The PDK used here is ASAP7 with modified .lib files: the timing, capacitance and power values were changed, while the .lef, .gds and wire RC files are unchanged. All results below are for the modified .lib, and differ from what the original PDK gives.

File: config.mk
export PLATFORM = asap7
export DESIGN_NAME = micro_sequencer
export DESIGN_NICKNAME = d
export VERILOG_FILES = /design/src/rtl/micro_sequencer_pkg.sv /design/src/rtl/uprog_rom.sv /design/src/rtl/micro_sequencer.sv
export SDC_FILE = /design/constraint.sdc
export NUM_CORES = 1
export LEC_CHECK = 0
export ABC_AREA = 1
export BUFFER_PORTS_ARGS = -buffer_cell BUFx2_ASAP7_75t_R
export CAP_MARGIN = 5
export CELL_PAD_IN_SITES_DETAIL_PLACEMENT = 0
export CELL_PAD_IN_SITES_GLOBAL_PLACEMENT = 2
export CORE_MARGIN = 1.5
export CORE_UTILIZATION = 30
export CORNER = WC
export CTS_BUF_LIST = BUFx8_ASAP7_75t_R
export DETAILED_ROUTE_END_ITERATION = 10
export PLACE_DENSITY = 0.85
export SETUP_SLACK_MARGIN = 5.0
export SLEW_MARGIN = 20
export SYNTH_ARGS = -nofsm -noshare
export SYNTH_HDL_FRONTEND = slang
export SYNTH_SLANG_ARGS = --single-unit
export WC_NLDM_LIB_FILES = /design/modified/asap7sc7p5t_AO_RVT_SS_nldm_211120.lib /design/modified/asap7sc7p5t_INVBUF_RVT_SS_nldm_220122.lib /design/modified/asap7sc7p5t_OA_RVT_SS_nldm_211120.lib /design/modified/asap7sc7p5t_SIMPLE_RVT_SS_nldm_211120.lib /design/modified/asap7sc7p5t_SEQ_RVT_SS_nldm_220123.lib
File: constraint.sdc
# times in ps, capacitances in fF
create_clock -name clk -period 533 [get_ports clk]
set_input_delay 79.95 -clock clk [delete_from_list [all_inputs] [get_ports clk]]
set_output_delay 79.95 -clock clk [all_outputs]
set_load 10 [all_outputs]
File: src/rtl/micro_sequencer_pkg.sv
// Shared definitions for the micro-sequencer: sequencing op encodings,
// FSM state enum, ALU operation codes and the per-word control struct.
// A ROM word is laid out as {ceo[NREG], ctrl_t, target[ADDR_W]}, MSB first.
package micro_sequencer_pkg;

  // Sequencing ops; encoding 3'd7 is unused and executes as NEXT.
  typedef enum logic [2:0] {
    SEQ_NEXT = 3'd0,
    SEQ_JMP  = 3'd1,
    SEQ_JCY  = 3'd2,
    SEQ_JZ   = 3'd3,
    SEQ_CALL = 3'd4,
    SEQ_RET  = 3'd5,
    SEQ_HALT = 3'd6
  } seq_op_e;

  typedef enum logic [1:0] {
    ST_IDLE = 2'd0,
    ST_RUN  = 2'd1,
    ST_HALT = 2'd2
  } state_e;

  // ALU operation codes shared with the datapath.
  localparam logic [2:0] ALU_ADD  = 3'd0;
  localparam logic [2:0] ALU_SUB  = 3'd1;
  localparam logic [2:0] ALU_AND  = 3'd2;
  localparam logic [2:0] ALU_OR   = 3'd3;
  localparam logic [2:0] ALU_XOR  = 3'd4;
  localparam logic [2:0] ALU_INC  = 3'd5;
  localparam logic [2:0] ALU_DEC  = 3'd6;
  localparam logic [2:0] ALU_PASS = 3'd7;

  // Width-independent middle section of a ROM word.
  typedef struct packed {
    logic [2:0] alu_code;
    logic       ce;
    logic       cy_ce;
    logic       a_ce;
    seq_op_e    seq_op;
  } ctrl_t;

  localparam int CTRL_W = $bits(ctrl_t);

  // Total ROM word width for a given address width and register count.
  function automatic int rom_word_w(input int addr_w, input int nreg);
    return nreg + CTRL_W + addr_w;
  endfunction

endpackage

File: src/rtl/uprog_rom.sv
// Microprogram ROM with combinational read.
// The image arrives through INIT, which the build generates from the
// microprogram source file; word i occupies INIT[i*WORD_W +: WORD_W].
// Ports:
//   addr_i   - microprogram address
//   ceo_o    - register output-enable field of the addressed word
//   ctrl_o   - ALU code, clock enables and seq_op of the addressed word
//   target_o - jump/call target of the addressed word
module uprog_rom
  import micro_sequencer_pkg::*;
#(
  parameter int ADDR_W = 5,
  parameter int NREG   = 4,
  parameter logic [(2**ADDR_W)*(NREG+CTRL_W+ADDR_W)-1:0] INIT = '0
) (
  input  logic [ADDR_W-1:0] addr_i,
  output logic [NREG-1:0]   ceo_o,
  output ctrl_t             ctrl_o,
  output logic [ADDR_W-1:0] target_o
);

  localparam int DEPTH  = 2**ADDR_W;
  localparam int WORD_W = rom_word_w(ADDR_W, NREG);

  logic [WORD_W-1:0] rom [DEPTH];
  logic [WORD_W-1:0] word;

  for (genvar i = 0; i < DEPTH; i++) begin : g_word
    assign rom[i] = INIT[i*WORD_W +: WORD_W];
  end

  assign word = rom[addr_i];
  assign {ceo_o, ctrl_o, target_o} = word;

endmodule

File: src/rtl/micro_sequencer.sv
// Microprogram sequencer: IDLE/RUN/HALT state machine, address register,
// return-address stack and gating of the ROM control word.
// Ports:
//   clk, rst              - clock, synchronous active-high reset
//   start_i               - begin execution at address 0 from IDLE or HALT
//   step_en_i             - advance enable; low stalls the sequencer
//   cy_flag_i, z_flag_i   - ALU flags tested by JCY / JZ
//   addr_o                - current microprogram address
//   ceo_o                 - one-hot register output enable
//   alu_code_o            - ALU operation code
//   ce_o, cy_ce_o, a_ce_o - general, carry and accumulator clock enables
//   running_o, halted_o   - RUN / HALT state indicators
//   stack_err_o           - sticky return-stack overflow/underflow flag
module micro_sequencer
  import micro_sequencer_pkg::*;
#(
  parameter int ADDR_W      = 5,
  parameter int NREG        = 4,
  parameter int STACK_DEPTH = 2,
  parameter logic [(2**ADDR_W)*(NREG+CTRL_W+ADDR_W)-1:0] ROM_INIT = '0
) (
  input  logic              clk,
  input  logic              rst,
  input  logic              start_i,
  input  logic              step_en_i,
  input  logic              cy_flag_i,
  input  logic              z_flag_i,
  output logic [ADDR_W-1:0] addr_o,
  output logic [NREG-1:0]   ceo_o,
  output logic [2:0]        alu_code_o,
  output logic              ce_o,
  output logic              cy_ce_o,
  output logic              a_ce_o,
  output logic              running_o,
  output logic              halted_o,
  output logic              stack_err_o
);

  localparam int SP_W  = $clog2(STACK_DEPTH + 1);
  localparam int IDX_W = (STACK_DEPTH > 1) ? $clog2(STACK_DEPTH) : 1;
  localparam logic [SP_W-1:0] SP_FULL = SP_W'(STACK_DEPTH);

  state_e            state_q, state_d;
  logic [ADDR_W-1:0] addr_q, addr_d;
  logic [SP_W-1:0]   sp_q, sp_d;
  logic              err_q, err_d;
  logic [ADDR_W-1:0] stack_q [STACK_DEPTH];

  logic [NREG-1:0]   rom_ceo;
  ctrl_t             rom_ctrl;
  logic [ADDR_W-1:0] rom_target;

  logic [ADDR_W-1:0] addr_inc;
  logic [IDX_W-1:0]  push_idx;
  logic [IDX_W-1:0]  pop_idx;
  logic              push_en;
  logic              active;

  uprog_rom #(
    .ADDR_W (ADDR_W),
    .NREG   (NREG),
    .INIT   (ROM_INIT)
  ) u_rom (
    .addr_i   (addr_q),
    .ceo_o    (rom_ceo),
    .ctrl_o   (rom_ctrl),
    .target_o (rom_target)
  );

  // Natural overflow gives the wrap from the last address back to 0.
  assign addr_inc = addr_q + ADDR_W'(1);
  assign push_idx = sp_q[IDX_W-1:0];
  assign pop_idx  = IDX_W'(sp_q - SP_W'(1));

  always_comb begin
    // NOTE: every signal gets a default before the case so no path leaves
    // one unassigned, which would otherwise infer a latch.
    state_d = state_q;
    addr_d  = addr_q;
    sp_d    = sp_q;
    err_d   = err_q;
    push_en = 1'b0;

    unique case (state_q)
      ST_IDLE, ST_HALT: begin
        if (start_i) begin
          state_d = ST_RUN;
          addr_d  = '0;
          sp_d    = '0;
          err_d   = 1'b0;
        end
      end
      ST_RUN: begin
        if (step_en_i) begin
          case (rom_ctrl.seq_op)
            SEQ_JMP: addr_d = rom_target;
            SEQ_JCY: addr_d = cy_flag_i ? rom_target : addr_inc;
            SEQ_JZ:  addr_d = z_flag_i  ? rom_target : addr_inc;
            SEQ_CALL: begin
              if (sp_q == SP_FULL) begin
                state_d = ST_HALT;
                err_d   = 1'b1;
              end else begin
                push_en = 1'b1;
                sp_d    = sp_q + SP_W'(1);
                addr_d  = rom_target;
              end
            end
            SEQ_RET: begin
              if (sp_q == '0) begin
                state_d = ST_HALT;
                err_d   = 1'b1;
              end else begin
                sp_d   = sp_q - SP_W'(1);
                addr_d = stack_q[pop_idx];
              end
            end
            SEQ_HALT: state_d = ST_HALT;
            default:  addr_d  = addr_inc;  // NEXT and unused encodings
          endcase
        end
      end
      default: state_d = ST_IDLE;
    endcase
  end

  always_ff @(posedge clk) begin
    // NOTE: state registers use non-blocking assignments so every flop
    // samples the pre-edge values regardless of statement order.
    if (rst) begin
      state_q <= ST_IDLE;
      addr_q  <= '0;
      sp_q    <= '0;
      err_q   <= 1'b0;
    end else begin
      state_q <= state_d;
      addr_q  <= addr_d;
      sp_q    <= sp_d;
      err_q   <= err_d;
    end
  end

  // NOTE: stack storage is deliberately not reset; sp_q alone defines which
  // entries are valid, so clearing the array would only add reset fan-out.
  always_ff @(posedge clk) begin
    if (!rst && push_en) begin
      stack_q[push_idx] <= addr_inc;
    end
  end

  assign running_o   = (state_q == ST_RUN);
  assign halted_o    = (state_q == ST_HALT);
  assign stack_err_o = err_q;
  assign addr_o      = addr_q;

  // Control word reaches the datapath only on an executing cycle.
  assign active     = running_o && step_en_i;
  assign ceo_o      = active ? rom_ceo           : '0;
  assign alu_code_o = active ? rom_ctrl.alu_code : '0;
  assign ce_o       = active && rom_ctrl.ce;
  assign cy_ce_o    = active && rom_ctrl.cy_ce;
  assign a_ce_o     = active && rom_ctrl.a_ce;

endmodule
File: asap7_excerpts/config.mk
# Excerpt of asap7/config.mk
# A value set with ?= is a default, which the design's own settings replace.
export DONT_USE_CELLS          = *x1p*_ASAP7* *xp*_ASAP7*
export DONT_USE_CELLS          += SDF* ICG*
export MIN_ROUTING_LAYER       ?= M2
export MIN_CLK_ROUTING_LAYER   ?= M4
export MAX_ROUTING_LAYER       ?= M7
File: asap7_excerpts/tech.lef
# Excerpt of asap7/lef/asap7_tech_1x_201209.lef
LAYER M2
  TYPE ROUTING ;
  DIRECTION HORIZONTAL ;
  WIDTH 0.018 ;
  PITCH 0.045 0.036 ;
END M2
LAYER M3
  TYPE ROUTING ;
  DIRECTION VERTICAL ;
  PITCH 0.036 ;
  WIDTH 0.018 ;
END M3
LAYER M4
  TYPE ROUTING ;
  DIRECTION HORIZONTAL ;
  PITCH 0.048 ;
  WIDTH 0.024 ;
END M4
LAYER M5
  TYPE ROUTING ;
  DIRECTION VERTICAL ;
  PITCH 0.048 ;
  WIDTH 0.024 ;
END M5
LAYER M6
  TYPE ROUTING ;
  DIRECTION HORIZONTAL ;
  PITCH 0.064 ;
  WIDTH 0.032 ;
END M6
LAYER M7
  TYPE ROUTING ;
  DIRECTION VERTICAL ;
  PITCH 0.064 ;
  WIDTH 0.032 ;
  TYPE ROUTING ;
  DIRECTION VERTICAL ;
END M7
# Excerpt of asap7/lef/asap7sc7p5t_28_R_1x_220121a.lef
SITE asap7sc7p5t
  CLASS CORE ;
  SIZE 0.054 BY 0.270 ;
END asap7sc7p5t
File: asap7_excerpts/setRC.tcl
# Excerpt of asap7/setRC.tcl
# kohm/um and fF/um, for estimates until the routed wires are extracted.
set_layer_rc -layer M2 -resistance 4.62311E-02 -capacitance 1.84542E-01
set_layer_rc -layer M3 -resistance 3.63251E-02 -capacitance 1.53955E-01
set_layer_rc -layer M4 -resistance 2.03083E-02 -capacitance 1.89434E-01
set_layer_rc -layer M5 -resistance 1.93005E-02 -capacitance 1.71593E-01
set_layer_rc -layer M6 -resistance 1.18619E-02 -capacitance 1.76146E-01
set_layer_rc -layer M7 -resistance 1.25311E-02 -capacitance 1.47030E-01
set_wire_rc -signal -resistance 3.23151E-02 -capacitance 1.73323E-01
set_wire_rc -clock -resistance 5.13971E-02 -capacitance 1.44549E-01
File: asap7_excerpts/modified/cells.lib
/* modified .lib: these are not the original PDK's values */
/* An excerpt, not the whole library; the values are the modified ones that the flow read. Cells:
   for some kinds of gate, the type with the most instances after synthesis of run 1. It also covers
   part of the worst setup path after synthesis of run 1. Some of that path's arcs have their delay
   table, with only the index points near the path's slews and loads. The other tables are samples,
   cut to their first index points. Units and nominal conditions, the same in each file, are given
   once. Everything else is left out. */
/* /design/modified/asap7sc7p5t_AO_RVT_SS_nldm_211120.lib (modified) */
library (asap7sc7p5t_AO_RVT_SS_nldm_211120) {
  delay_model : table_lookup;
  capacitive_load_unit (1,ff);
  leakage_power_unit : "1pW";
  time_unit : "1ps";
  voltage_unit : "1V";
  nom_voltage : 0.63;
  lu_table_template (delay_template_7x7_x1) {
    variable_1 : input_net_transition;
    variable_2 : total_output_net_capacitance;
  }
  cell (AOI21x1_ASAP7_75t_R) {
    area : 0.11664;
    leakage_power () {
      value : 1609.81;
    }
    pin (Y) {
      direction : output;
      function : "(!A1 * !B) + (!A2 * !B)";
      timing () {
        related_pin : "A1";
        timing_sense : negative_unate;
        timing_type : combinational;
        cell_rise (delay_template_7x7_x1) {
          index_1 ("5, 10");
          index_2 ("0.36, 0.72");
          values ( \
            "11.0809, 13.3425", \
            "12.1747, 14.4527" \
          );
        }
      }
    }
    pin (A1) {
      direction : input;
      capacitance : 1.03974;
    }
    pin (A2) {
      direction : input;
      capacitance : 0.894206;
    }
    pin (B) {
      direction : input;
      capacitance : 1.07701;
    }
  }
}
/* /design/modified/asap7sc7p5t_INVBUF_RVT_SS_nldm_220122.lib (modified) */
library (asap7sc7p5t_INVBUF_RVT_SS_nldm_211120) {
  lu_table_template (delay_template_7x7_x1) {
    variable_1 : input_net_transition;
    variable_2 : total_output_net_capacitance;
  }
  power_lut_template (power_template_7x7_x1) {
    variable_1 : input_transition_time;
    variable_2 : total_output_net_capacitance;
  }
  cell (BUFx2_ASAP7_75t_R) {
    area : 0.0729;
    leakage_power () {
      value : 2527.11;
    }
    pin (Y) {
      direction : output;
      function : "A";
      timing () {
        related_pin : "A";
        timing_sense : positive_unate;
        timing_type : combinational;
        cell_rise (delay_template_7x7_x1) {
          index_1 ("5, 10, 20");
          index_2 ("1.44, 2.88");
          values ( \
            "21.9664, 26.7343", \
            "23.6738, 28.463", \
            "26.9073, 31.6534" \
          );
        }
      }
      internal_power () {
        related_pin : "A";
        rise_power (power_template_7x7_x1) {
          index_1 ("5, 10, 20");
          index_2 ("1.44, 2.88");
          values ( \
            "0.0944845, 0.098788", \
            "0.0931783, 0.0973376", \
            "0.0903044, 0.093829" \
          );
        }
      }
    }
    pin (A) {
      direction : input;
      capacitance : 0.37481;
    }
  }
  cell (INVx1_ASAP7_75t_R) {
    area : 0.04374;
    leakage_power () {
      value : 792.017;
    }
    pin (Y) {
      direction : output;
      function : "!A";
      timing () {
        related_pin : "A";
        timing_sense : negative_unate;
        timing_type : combinational;
        cell_rise (delay_template_7x7_x1) {
          index_1 ("5, 10, 20, 40, 80");
          index_2 ("0.72, 1.44, 2.88, 5.76, 11.52");
          values ( \
            "8.04818, 11.8449, 19.3417, 34.2747, 64.0846", \
            "9.48146, 13.3043, 20.8098, 35.7215, 65.5194", \
            "12.3201, 16.2233, 23.7456, 38.6398, 68.4334", \
            "16.3358, 21.7292, 29.8937, 44.8309, 74.534", \
            "21.6512, 29.1612, 40.4384, 57.1362, 86.9316" \
          );
        }
      }
    }
    pin (A) {
      direction : input;
      capacitance : 0.509314;
    }
  }
}
/* /design/modified/asap7sc7p5t_OA_RVT_SS_nldm_211120.lib (modified) */
library (asap7sc7p5t_OA_RVT_SS_nldm_211120) {
  lu_table_template (delay_template_7x7_x1) {
    variable_1 : input_net_transition;
    variable_2 : total_output_net_capacitance;
  }
  cell (OAI21x1_ASAP7_75t_R) {
    area : 0.11664;
    leakage_power () {
      value : 1851.93;
    }
    pin (Y) {
      direction : output;
      function : "(!A1 * !A2) + (!B)";
      timing () {
        related_pin : "A1";
        timing_sense : negative_unate;
        timing_type : combinational;
        cell_rise (delay_template_7x7_x1) {
          index_1 ("5, 10");
          index_2 ("0.72, 1.44");
          values ( \
            "9.52062, 12.4666", \
            "10.4094, 13.3414" \
          );
        }
      }
    }
    pin (A1) {
      direction : input;
      capacitance : 1.03852;
    }
    pin (A2) {
      direction : input;
      capacitance : 0.883111;
    }
    pin (B) {
      direction : input;
      capacitance : 1.17924;
    }
  }
}
/* /design/modified/asap7sc7p5t_SIMPLE_RVT_SS_nldm_211120.lib (modified) */
library (asap7sc7p5t_SIMPLE_RVT_SS_nldm_211120) {
  lu_table_template (delay_template_7x7_x1) {
    variable_1 : input_net_transition;
    variable_2 : total_output_net_capacitance;
  }
  power_lut_template (power_template_7x7_x1) {
    variable_1 : input_transition_time;
    variable_2 : total_output_net_capacitance;
  }
  cell (AND2x2_ASAP7_75t_R) {
    area : 0.08748;
    leakage_power () {
      value : 2958.58;
    }
    pin (Y) {
      direction : output;
      function : "(A * B)";
      timing () {
        related_pin : "A";
        timing_sense : positive_unate;
        timing_type : combinational;
        cell_rise (delay_template_7x7_x1) {
          index_1 ("5, 10");
          index_2 ("1.44, 2.88");
          values ( \
            "20.6821, 24.8291", \
            "21.7243, 25.8692" \
          );
        }
      }
    }
    pin (A) {
      direction : input;
      capacitance : 0.438546;
    }
    pin (B) {
      direction : input;
      capacitance : 0.48058;
    }
  }
  cell (NAND2x1_ASAP7_75t_R) {
    area : 0.08748;
    leakage_power () {
      value : 1417.66;
    }
    pin (Y) {
      direction : output;
      function : "(!A) + (!B)";
      timing () {
        related_pin : "B";
        timing_sense : negative_unate;
        timing_type : combinational;
        cell_fall (delay_template_7x7_x1) {
          index_1 ("10, 20, 40");
          index_2 ("0.72, 1.44, 2.88");
          values ( \
            "6.41754, 8.34942, 12.1628", \
            "8.19138, 10.3927, 14.2036", \
            "10.5733, 13.5962, 18.3551" \
          );
        }
      }
      internal_power () {
        related_pin : "B";
        rise_power (power_template_7x7_x1) {
          index_1 ("5, 10");
          index_2 ("0.72, 1.44");
          values ( \
            "0.125416, 0.129338", \
            "0.120265, 0.125177" \
          );
        }
      }
    }
    pin (A) {
      direction : input;
      capacitance : 0.906401;
    }
    pin (B) {
      direction : input;
      capacitance : 0.905955;
    }
  }
  cell (NOR2x2_ASAP7_75t_R) {
    area : 0.1458;
    leakage_power () {
      value : 3029.67;
    }
    pin (Y) {
      direction : output;
      function : "(!A * !B)";
      timing () {
        related_pin : "A";
        timing_sense : negative_unate;
        timing_type : combinational;
        cell_rise (delay_template_7x7_x1) {
          index_1 ("5, 10");
          index_2 ("1.44, 2.88, 5.76");
          values ( \
            "14.365, 19.2248, 28.8203", \
            "16.0349, 20.9285, 30.5599" \
          );
        }
      }
    }
    pin (A) {
      direction : input;
      capacitance : 1.30329;
    }
    pin (B) {
      direction : input;
      capacitance : 1.3876;
    }
  }
  cell (OR2x2_ASAP7_75t_R) {
    area : 0.08748;
    leakage_power () {
      value : 1874.86;
    }
    pin (Y) {
      direction : output;
      function : "(A) + (B)";
      timing () {
        related_pin : "A";
        timing_sense : positive_unate;
        timing_type : combinational;
        cell_rise (delay_template_7x7_x1) {
          index_1 ("5, 10, 20");
          index_2 ("1.44, 2.88");
          values ( \
            "17.2281, 20.7324", \
            "18.4717, 21.9727", \
            "20.8281, 24.3201" \
          );
        }
      }
    }
    pin (A) {
      direction : input;
      capacitance : 0.392618;
    }
    pin (B) {
      direction : input;
      capacitance : 0.404061;
    }
  }
  cell (TIELOx1_ASAP7_75t_R) {
    area : 0.04374;
    leakage_power () {
      value : 1.73394;
    }
    pin (L) {
      direction : output;
      function : "0";
    }
  }
}
/* /design/modified/asap7sc7p5t_SEQ_RVT_SS_nldm_220123.lib (modified) */
library (asap7sc7p5t_SEQ_RVT_SS_nldm_220123) {
  lu_table_template (delay_template_7x7) {
    variable_1 : input_net_transition;
    variable_2 : total_output_net_capacitance;
  }
  power_lut_template (passive_power_template_7x1) {
    variable_1 : input_transition_time;
  }
  cell (DFFHQNx1_ASAP7_75t_R) {
    area : 0.2916;
    leakage_power () {
      value : 3431.58;
    }
    pin (QN) {
      direction : output;
      function : "IQN";
      timing () {
        related_pin : "CLK";
        timing_sense : non_unate;
        timing_type : rising_edge;
        cell_fall (delay_template_7x7) {
          index_1 ("5, 10, 20");
          index_2 ("0.72, 1.44");
          values ( \
            "46.192, 51.7585", \
            "47.4067, 52.9703", \
            "49.8313, 55.3949" \
          );
        }
      }
    }
    pin (CLK) {
      direction : input;
      capacitance : 0.326046;
      internal_power () {
        when : "(!D * !QN)";
        fall_power (passive_power_template_7x1) {
          index_1 ("5, 10, 20");
          values ( \
            "0.451302, 0.449199, 0.445102" \
          );
        }
      }
    }
    pin (D) {
      direction : input;
      capacitance : 0.38305;
    }
    ff (IQN,IQNN) {
      clocked_on : "CLK";
      next_state : "!D";
    }
  }
}
(results with the modified .lib)
Use of the excerpt's cells after synthesis of run 1 --
Instances and area:
- NAND2x1 | number 10, area of all instances 0.875 µm²
- BUFx2 | number 10, area of all instances 0.729 µm²
- INVx1 | number 9, area of all instances 0.394 µm²
- DFFHQNx1 | number 8, area of all instances 2.333 µm²
- OAI21x1 | number 5, area of all instances 0.583 µm²
- AND2x2 | number 2, area of all instances 0.175 µm²
- NOR2x2 | number 1, area of all instances 0.146 µm²
- AOI21x1 | number 1, area of all instances 0.117 µm²
- OR2x2 | number 1, area of all instances 0.087 µm²
- TIELOx1 | number 1, area of all instances 0.044 µm²
- other types (10) | number 21, area of all instances 2.172 µm²
- total | number 69, area of all instances 7.654 µm²

Cell delays on the worst setup path before layout of run 1 --
OpenSTA, ideal clock, no wires.
Launch: path type reg-to-output, clock arrival at the launching flip-flop 0.0 ps
Arc by arc:
- DFFHQNx1 | pins CLK to QN, edge in and out rise to fall, input transition 0.0 ps, load 1.38 fF, arc delay 50.1 ps, output arrival 50.1 ps
- INVx1 | pins A to Y, edge in and out fall to rise, input transition 26.4 ps, load 2.45 fF, arc delay 23.4 ps, output arrival 73.5 ps
- NAND2x1 | pins B to Y, edge in and out rise to fall, input transition 33.0 ps, load 0.51 fF, arc delay 8.9 ps, output arrival 82.4 ps
- INVx1 | pins A to Y, edge in and out fall to rise, input transition 9.4 ps, load 10.00 fF, arc delay 57.5 ps, output arrival 139.9 ps
End of the path: arrival 139.9 ps, required time 453.0 ps, path slack 313.2 ps

(results with the modified .lib)
==> results of run 1 <==
## stage by stage
stage / utilization, % / power [mW] / worst slack (ps)
5_1_grt: 39.1 / 0.0403 / 228
3_3_place_gp: 37.0 / 0.0250 / 290
6_report: 39.1 / 0.0388 / 236
4_1_cts: 39.1 / 0.0392 / 234
2_1_floorplan: - / 0.0250 / 313
3_5_place_dp: 37.0 / 0.0250 / 289
## cells in the mapped netlist (2+ instances only)
library cell | instances | area share (%)
AND2x2 | 2 | 2.3
BUFx2 | 10 | 9.5
DFFHQNx1 | 8 | 30
INVx1 | 9 | 5.1
INVx2 | 5 | 3.8
INVx4 | 2 | 2.3
NAND2x1 | 10 | 11
NAND2x2 | 4 | 7.6
NAND3x1 | 2 | 4.2
OA21x2 | 3 | 4.0
OAI21x1 | 5 | 7.6
## logic make-up after synthesis
group / Yosys count / synth area share, %
AOI/OAI and AO/OA: 9 / 13.1
other: 1 / 0.571
buffers and inverters: 28 / 23.6
DFF: 8 / 30.5
and+or+nand+nor: 23 / 32.2
## critical path: cells and delay by family, from the launching register on
family / cells / cell delay, ps
buffers and inverters: 3 / 77
flip-flops: 1 / 71
AND/OR/NAND/NOR: 1 / 16
## sequential cells by signal (all words and copies together), names as in the netlist
register and count:
addr_o 5, stack_err_o 1, state_q 2
## routing by layer
| metal | vias to the layer above | track usage (%) | wire length, microns |
|---|---|---|---|
| M1 | 206 | - | - |
| M2 | 217 | 4.05 | 41 |
| M3 | 27 | 4.92 | 51 |
| M4 | 13 | 2.60 | 15 |
| M5 | 0 | 1.13 | 11 |
| M6 | 0 | 0 | 0 |
| M7 | - | 0 | 0 |
## final cells by class
type | count | area [sq um]
flip-flops and latches | 8 | 2.33
repair buffers | 11 | 0.802
clock buffers | 3 | 0.525
multi-input cells | 32 | 3.47
well taps | 36 | 1.05
fillers | 149 | 14.9
tie cells | 10 | 0.437
inverters | 17 | 0.933
## where the power goes
part	switching [mW]	internal, mW	leakage [nW]
Clock	0.00386	0.0102	13.3
Combinational	0.00793	0.00160	96.8
Sequential	0.000465	0.0146	22.5
## placed cells by master, fill, tap and decap left out, types with 3 or more instances in the layout
cell,instances
BUFx2,11
NAND2x2,4
OA21x2,3
TIELOx1,10
BUFx8,3
INVx2,5
OAI21x1,5
INVx1,9
NAND2x1,10
DFFHQNx1,8
## worst paths after layout
kind | start | cells past startpoint | to | slack [ps]
worst min register to register | stack_err_o | 3 | stack_err_o | 61
worst max-delay path | state_q[0] | 4 | running_o | 236
worst min-delay path | start_i | 3 | state_q[1] | 60
worst max register to register | state_q[0] | 5 | addr_o[1] | 350
==> reports/metrics.cfg, run 1 <==
[outcome]
status = complete, no violations

[cts]
cts.sinks = 8
ctsResizeCount = 0
clock_latency_ps = 51
cts_buffers = 3
clk_pin_slew_ps = 13
tritoncts = built
holdBufCountCts = 0
h-tree-depth = 1
root_buffer = BUFx8
postCtsSetupRepairBufs = 0
clockBufferDepth = 2

[synthesis]
synth.distinct_cells = 20
syn_area_per_cell_sq_um = 0.111
synth-async-reset-ratio_pct = 0
yosysSeqAreaShare_pct = 30.5
ys_seq_elements = 8
synth_flop_cell = DFFHQNx1
netlist_instances = 69
syn-cell-area_sq_um = 7.65
synth-warning-count = 1

[timing]
slew_headroom_pct = 77.0
period_share_pct = 55.7
drv_slew = 0
whs_ps = 60.4
finClkSkew_ps = 0.830
fmax_ghz = 3.37
setup_viol = 0
setup_tns_ps = 0
worst_pin_slew_ps = 73.6
finalHoldViolCount = 0
rsz0062_at_grt = false
min_period_ps = 297

[pwr]
p_per_area_mw_per_mm2 = 4060
ir_drop_v = 0.00165
p_leak_nw = 133

[placed_design]
placed_area_sq_um = 9.03
io_buffers = 11
dpl.hpwl_microns = 110
place_congestion = 0.467
dp.cells = 114

[route]
wl_per_cell_microns = 1.03
post-route-drc-count = 0
dr.pass1.iters = 3
dr.first_iter.drc_count = 13
wl_microns = 120
vias = 463
viasPerCell = 3.96
drtAntennaViolNets = 0

[final_layout]
layout-drive-gt1-share_pct = 40.7
syn2layout_area_growth_pct = 24.8
diodes = 0
nNetsFinal = 89
fin_area_sq_um = 9.55
instances_no_fill = 117

[floorplan]
dieArea_sq_um = 64.8
dieWidth_microns = 8.05
core_sq_um = 24.4
initial_core_util_pct = 31.4
num_rows = 18
io_pins = 24
die_h_microns = 8.05

[worst_setup_path]
critPathLaunchType = flip-flop
cpMaxStageDelayCell = DFFHQNx1
path_max_fanout = 5
end_kind = output pin
worstSetupPathType = flip-flop to output pin
required_ps = 453
worstPathCellList = INVx1, NAND2x1, INVx2, BUFx2
cp_data_arrival_time_ps = 217
max_stage_delay_ps = 71

[job]
cap_violations = 0

[worst_hold_path]
hp-class = input port to flip-flop

[global_route]
grt_pass1_vias = 506
track_usage_pct = 2.57
overflow = 0
grt_max_degree = 7
grt_pass1_wl_microns = 209

No activity file was read; power rests on OpenSTA's default activity.
==> run 2, diff against run 1 <==
CORE_UTILIZATION = 26   (was 30)
PLACE_DENSITY = 0.79   (was 0.85)
clock period = 244 ps   (was 533 ps; I/O delays follow)
(results with the modified .lib)
==> reports/metrics.cfg, run 2 (synthesized netlist as in run 1, its figures left out) <==
[floorplan]
num_rows = 19
io_pins = 24
dieArea_sq_um = 71.0
initial_core_util_pct = 27.6
die_h_microns = 8.43
core_sq_um = 27.7
dieWidth_microns = 8.43

[route]
wl_per_cell_microns = 1.06
drtAntennaViolNets = 0
wl_m4_microns = 15
dr_wl_m3_microns = 56
dr.pass1.iters = 2
m2_length_microns = 43
vias = 487
post-route-drc-count = 0
dr.first_iter.drc_count = 4
viasPerCell = 4.02
wl_microns = 128

[final_layout]
instances_no_fill = 121
nNetsFinal = 91
largest_register_ffs = 5
syn2layout_area_growth_pct = 29.7
diodes = 0
layout-drive-gt1-share_pct = 42.2
fin_area_sq_um = 9.93
layout_common_cells = 10 x NAND2x1, 10 x TIELOx1, 9 x INVx1, 9 x BUFx2, 8 x DFFHQNx1
post-route-util_pct = 35.8
fillers = 162

[timing]
finalHoldViolCount = 0
setup_tns_ps = 0
setup_viol = 0
worst_pin_slew_ps = 73.7
drv_slew = 0
period_share_pct = 93.8
worst_slack_ps = 15.1
slew_headroom_pct = 77.0
fmax_ghz = 4.37
finClkSkew_ps = 0.458
rsz0062_at_grt = false
min_period_ps = 229
whs_ps = 16.7

[global_route]
grt_pass1_wl_microns = 207
grt.m3_usage_pct = 4.20
track_usage_pct = 2.40
overflow = 0
grt_max_degree = 7
grtUsagem4_pct = 1.24
m2_usage_pct = 4.50
grt.busiest_layer = M2
grt_pass1_vias = 486

[pwr]
p_per_area_mw_per_mm2 = 8740
power_uw = 86.8
p_leak_nw = 143
ir_drop_v = 0.00289

[worst_hold_path]
hp-class = input port to flip-flop
hold_start = start_i
hold_depth = 3
min_delay_worst_endpoint = state_q[1]

[worst_setup_path]
worstSetupPathType = flip-flop to output pin
reg2reg_slack_ps = 33
r2r-start = state_q[0]
r2r_end = addr_o[2]
max_stage_delay_ps = 58
reg2reg_depth = 7
cpMaxStageDelayCell = DFFHQNx1
required_ps = 207
worstPathCellList = BUFx6f, NAND2x1, INVx1, BUFx3
critPathLaunchType = flip-flop
end_kind = output pin
cp_data_arrival_time_ps = 192
path_delay_family = buffers and inverters
path_max_fanout = 3
critPathBufInv = 3

[placed_design]
dpl.hpwl_microns = 110
placed_area_sq_um = 9.08
dp.cells = 116
place_congestion = 0.461
pre_cts_ws_ps = 43.6
io_buffers = 11

[cts]
clock_latency_ps = 51
clockBufferDepth = 2
h-tree-depth = 1
root_buffer = BUFx8
tritoncts = built
cts_buffers = 3
clk_pin_slew_ps = 13
cts.sinks = 8
holdBufCountCts = 0

[outcome]
status = complete, no violations

[job]
cap_violations = 0

run 2: tightest hold or removal path, delay by kind of cell:
| kind | cells | cell delay [ps] |
|---|---|---|
| buffers and inverters | 1 | 19 |
| and+or+nand+nor | 2 | 24 |
run 2: worst max-delay path by stage:
stage / startpoint / to / slack (ps) / depth (start not counted)
3_3_place_gp: state_q[0] / running_o / 44 / 4
6_report: state_q[0] / halted_o / 15 / 4
3_5_place_dp: state_q[0] / running_o / 44 / 4
4_1_cts: state_q[0] / halted_o / 6 / 4
5_1_grt: state_q[0] / halted_o / 11 / 4
2_1_floorplan: addr_o[3] / addr_o[4] / 39 / 6
run 2: power by group:
part	internal, mW	total, mW	switching, mW
registers	0.0318	0.0325	0.000673
logic	0.00452	0.0225	0.0179
clock network	0.0224	0.0318	0.00934
total	0.0588	0.0868	0.0279
run 2: repair_timing:
item                       4_1_cts  5_1_grt
gates resized for setup          0        2
cloned                           0        0
setup buffers                    2        0
setup endpoints to repair        1        2
run 2: per-layer routing:
metal,up-vias,share of wire [%]
M2,236,34
M1,210,-
M3,27,44
M6,0,0
M7,-,0
M5,0,10
M4,14,12
run 2: layout make-up:
class                           count  area (sq um)  area share (%)
Clock buffer                        3         0.525            5.29
Inverter                           17         0.933            9.40
Multi-Input combinational cell     32          3.47            34.9
Sequential cell                     8          2.33            23.5
Tap cell                           38          1.11            11.2
Tie cell                           10         0.437            4.41
Timing Repair Buffer               13          1.12            11.3
==> run 3, diff against run 2 <==
CORE_UTILIZATION = 29   (was 26)
PLACE_DENSITY = 0.83   (was 0.79)
clock period = 250 ps   (was 244 ps; I/O delays follow)
(results with the modified .lib)
==> reports/metrics.cfg, run 3 (synthesized netlist as in run 1, its figures left out) <==
[outcome]
status = complete, no violations

[worst_setup_path]
critPathBufInv = 3
max_stage_delay_ps = 62
reg2reg_slack_ps = 35
worstSetupPathType = flip-flop to output pin
cpMaxStageDelayCell = DFFHQNx1
end_kind = output pin
critPathLaunchType = flip-flop
r2r-start = state_q[0]
reg2reg_depth = 7
path_delay_family = buffers and inverters
cp_data_arrival_time_ps = 198
worstPathCellList = BUFx6f, NAND2x1, INVx1, BUFx3
r2r_end = addr_o[1]
required_ps = 213
path_max_fanout = 4

[timing]
fmax_ghz = 4.24
finalHoldViolCount = 0
worst_pin_slew_ps = 73.7
min_period_ps = 236
rsz0062_at_grt = false
drv_slew = 0
setup_tns_ps = 0
whs_ps = 17.8
period_share_pct = 94.3
slew_headroom_pct = 77.0
finClkSkew_ps = 0.618
setup_viol = 0

[route]
dr.pass1.iters = 2
post-route-drc-count = 0
vias = 479
drtAntennaViolNets = 0
wl_microns = 122
top_layer = M5
wl_per_cell_microns = 1.03
wl_m4_microns = 14
m2_length_microns = 52
viasPerCell = 4.03
dr.first_iter.drc_count = 6
dr_wl_m3_microns = 44

[pwr]
p_leak_nw = 143
ir_drop_v = 0.00259
p_per_area_mw_per_mm2 = 8540

[worst_hold_path]
hold_start = start_i
hp-class = input port to flip-flop
hold_depth = 3
min_delay_worst_endpoint = state_q[1]

[final_layout]
layout-drive-gt1-share_pct = 42.2
syn2layout_area_growth_pct = 29.0
largest_register_ffs = 5
nNetsFinal = 91
fin_area_sq_um = 9.87
layout_common_cells = 10 x NAND2x1, 10 x TIELOx1, 9 x INVx1, 9 x BUFx2, 8 x DFFHQNx1
diodes = 0
post-route-util_pct = 40.0

[cts]
holdBufCountCts = 0
clk_pin_slew_ps = 13
cts.sinks = 8
tritoncts = built
cts_buffers = 3
root_buffer = BUFx8
clock_latency_ps = 51
h-tree-depth = 1
clockBufferDepth = 2

[floorplan]
num_rows = 18
initial_core_util_pct = 31.0
die_h_microns = 8.14
io_pins = 24
core_sq_um = 24.7
dieArea_sq_um = 66.2
dieWidth_microns = 8.14

[global_route]
grt_pass1_wl_microns = 214
grt_pass1_vias = 467
track_usage_pct = 2.58
overflow = 0
grt_max_degree = 7

[placed_design]
dpl.hpwl_microns = 108
io_buffers = 11
placed_area_sq_um = 9.03
place_congestion = 0.462

[job]
cap_violations = 0

-- run 3: area by class of cell --
cell class / count / area [sq um]
Fill cell: 143 / 14.8
Multi-Input combinational cell: 32 / 3.47
Sequential cell: 8 / 2.33
Timing Repair Buffer: 13 / 1.12
Tap cell: 36 / 1.05
Inverter: 17 / 0.933
Clock buffer: 3 / 0.525
Tie cell: 10 / 0.437
-- run 3: repair_timing --
action / 4_1_cts / 5_1_grt
pin swaps: 0 / 0
cloned: 0 / 0
gates resized for setup: 0 / 2
setup buffers: 2 / 0
endpoints found under the setup margin: 1 / 2
-- run 3: worst max path at each step --
stage                     startpoint         to  slack, ps  cells past startpoint
final                     state_q[0]   halted_o         14                      4
after global routing      state_q[0]   halted_o          9                      4
after CTS                 state_q[0]   halted_o          4                      4
after detailed placement  state_q[0]  running_o         50                      4
after global placement    state_q[0]  running_o         50                      4
after floorplan            addr_o[3]  addr_o[4]         45                      6
-- run 3: metrics by stage --
stage	setup slack, ps	power, mW	std cells
floorplan	44.8	0.0531	78
global placement	50.2	0.0531	114
detailed placement	49.6	0.0531	114
CTS	4.33	0.0848	119
global route	8.51	0.0872	119
finish	14.2	0.0843	119
-- run 3: worst min-delay path, stage by stage --
cell and delay (ps):
BUFx2 19, NAND2x2 9, AND4x1 15
-- run 3: layer usage --
layer  track usage, %  vias up
M7                  0        -
M3               3.57       26
M2               5.55      234
M6                  0        0
M5               2.36        0
M4               1.59        9
M1                  -      210
-- run 3: power breakdown --
group          internal (mW)  switching [mW]
Sequential            0.0311        0.000783
Combinational        0.00440          0.0173
Clock                 0.0219         0.00871
Total                 0.0573          0.0268
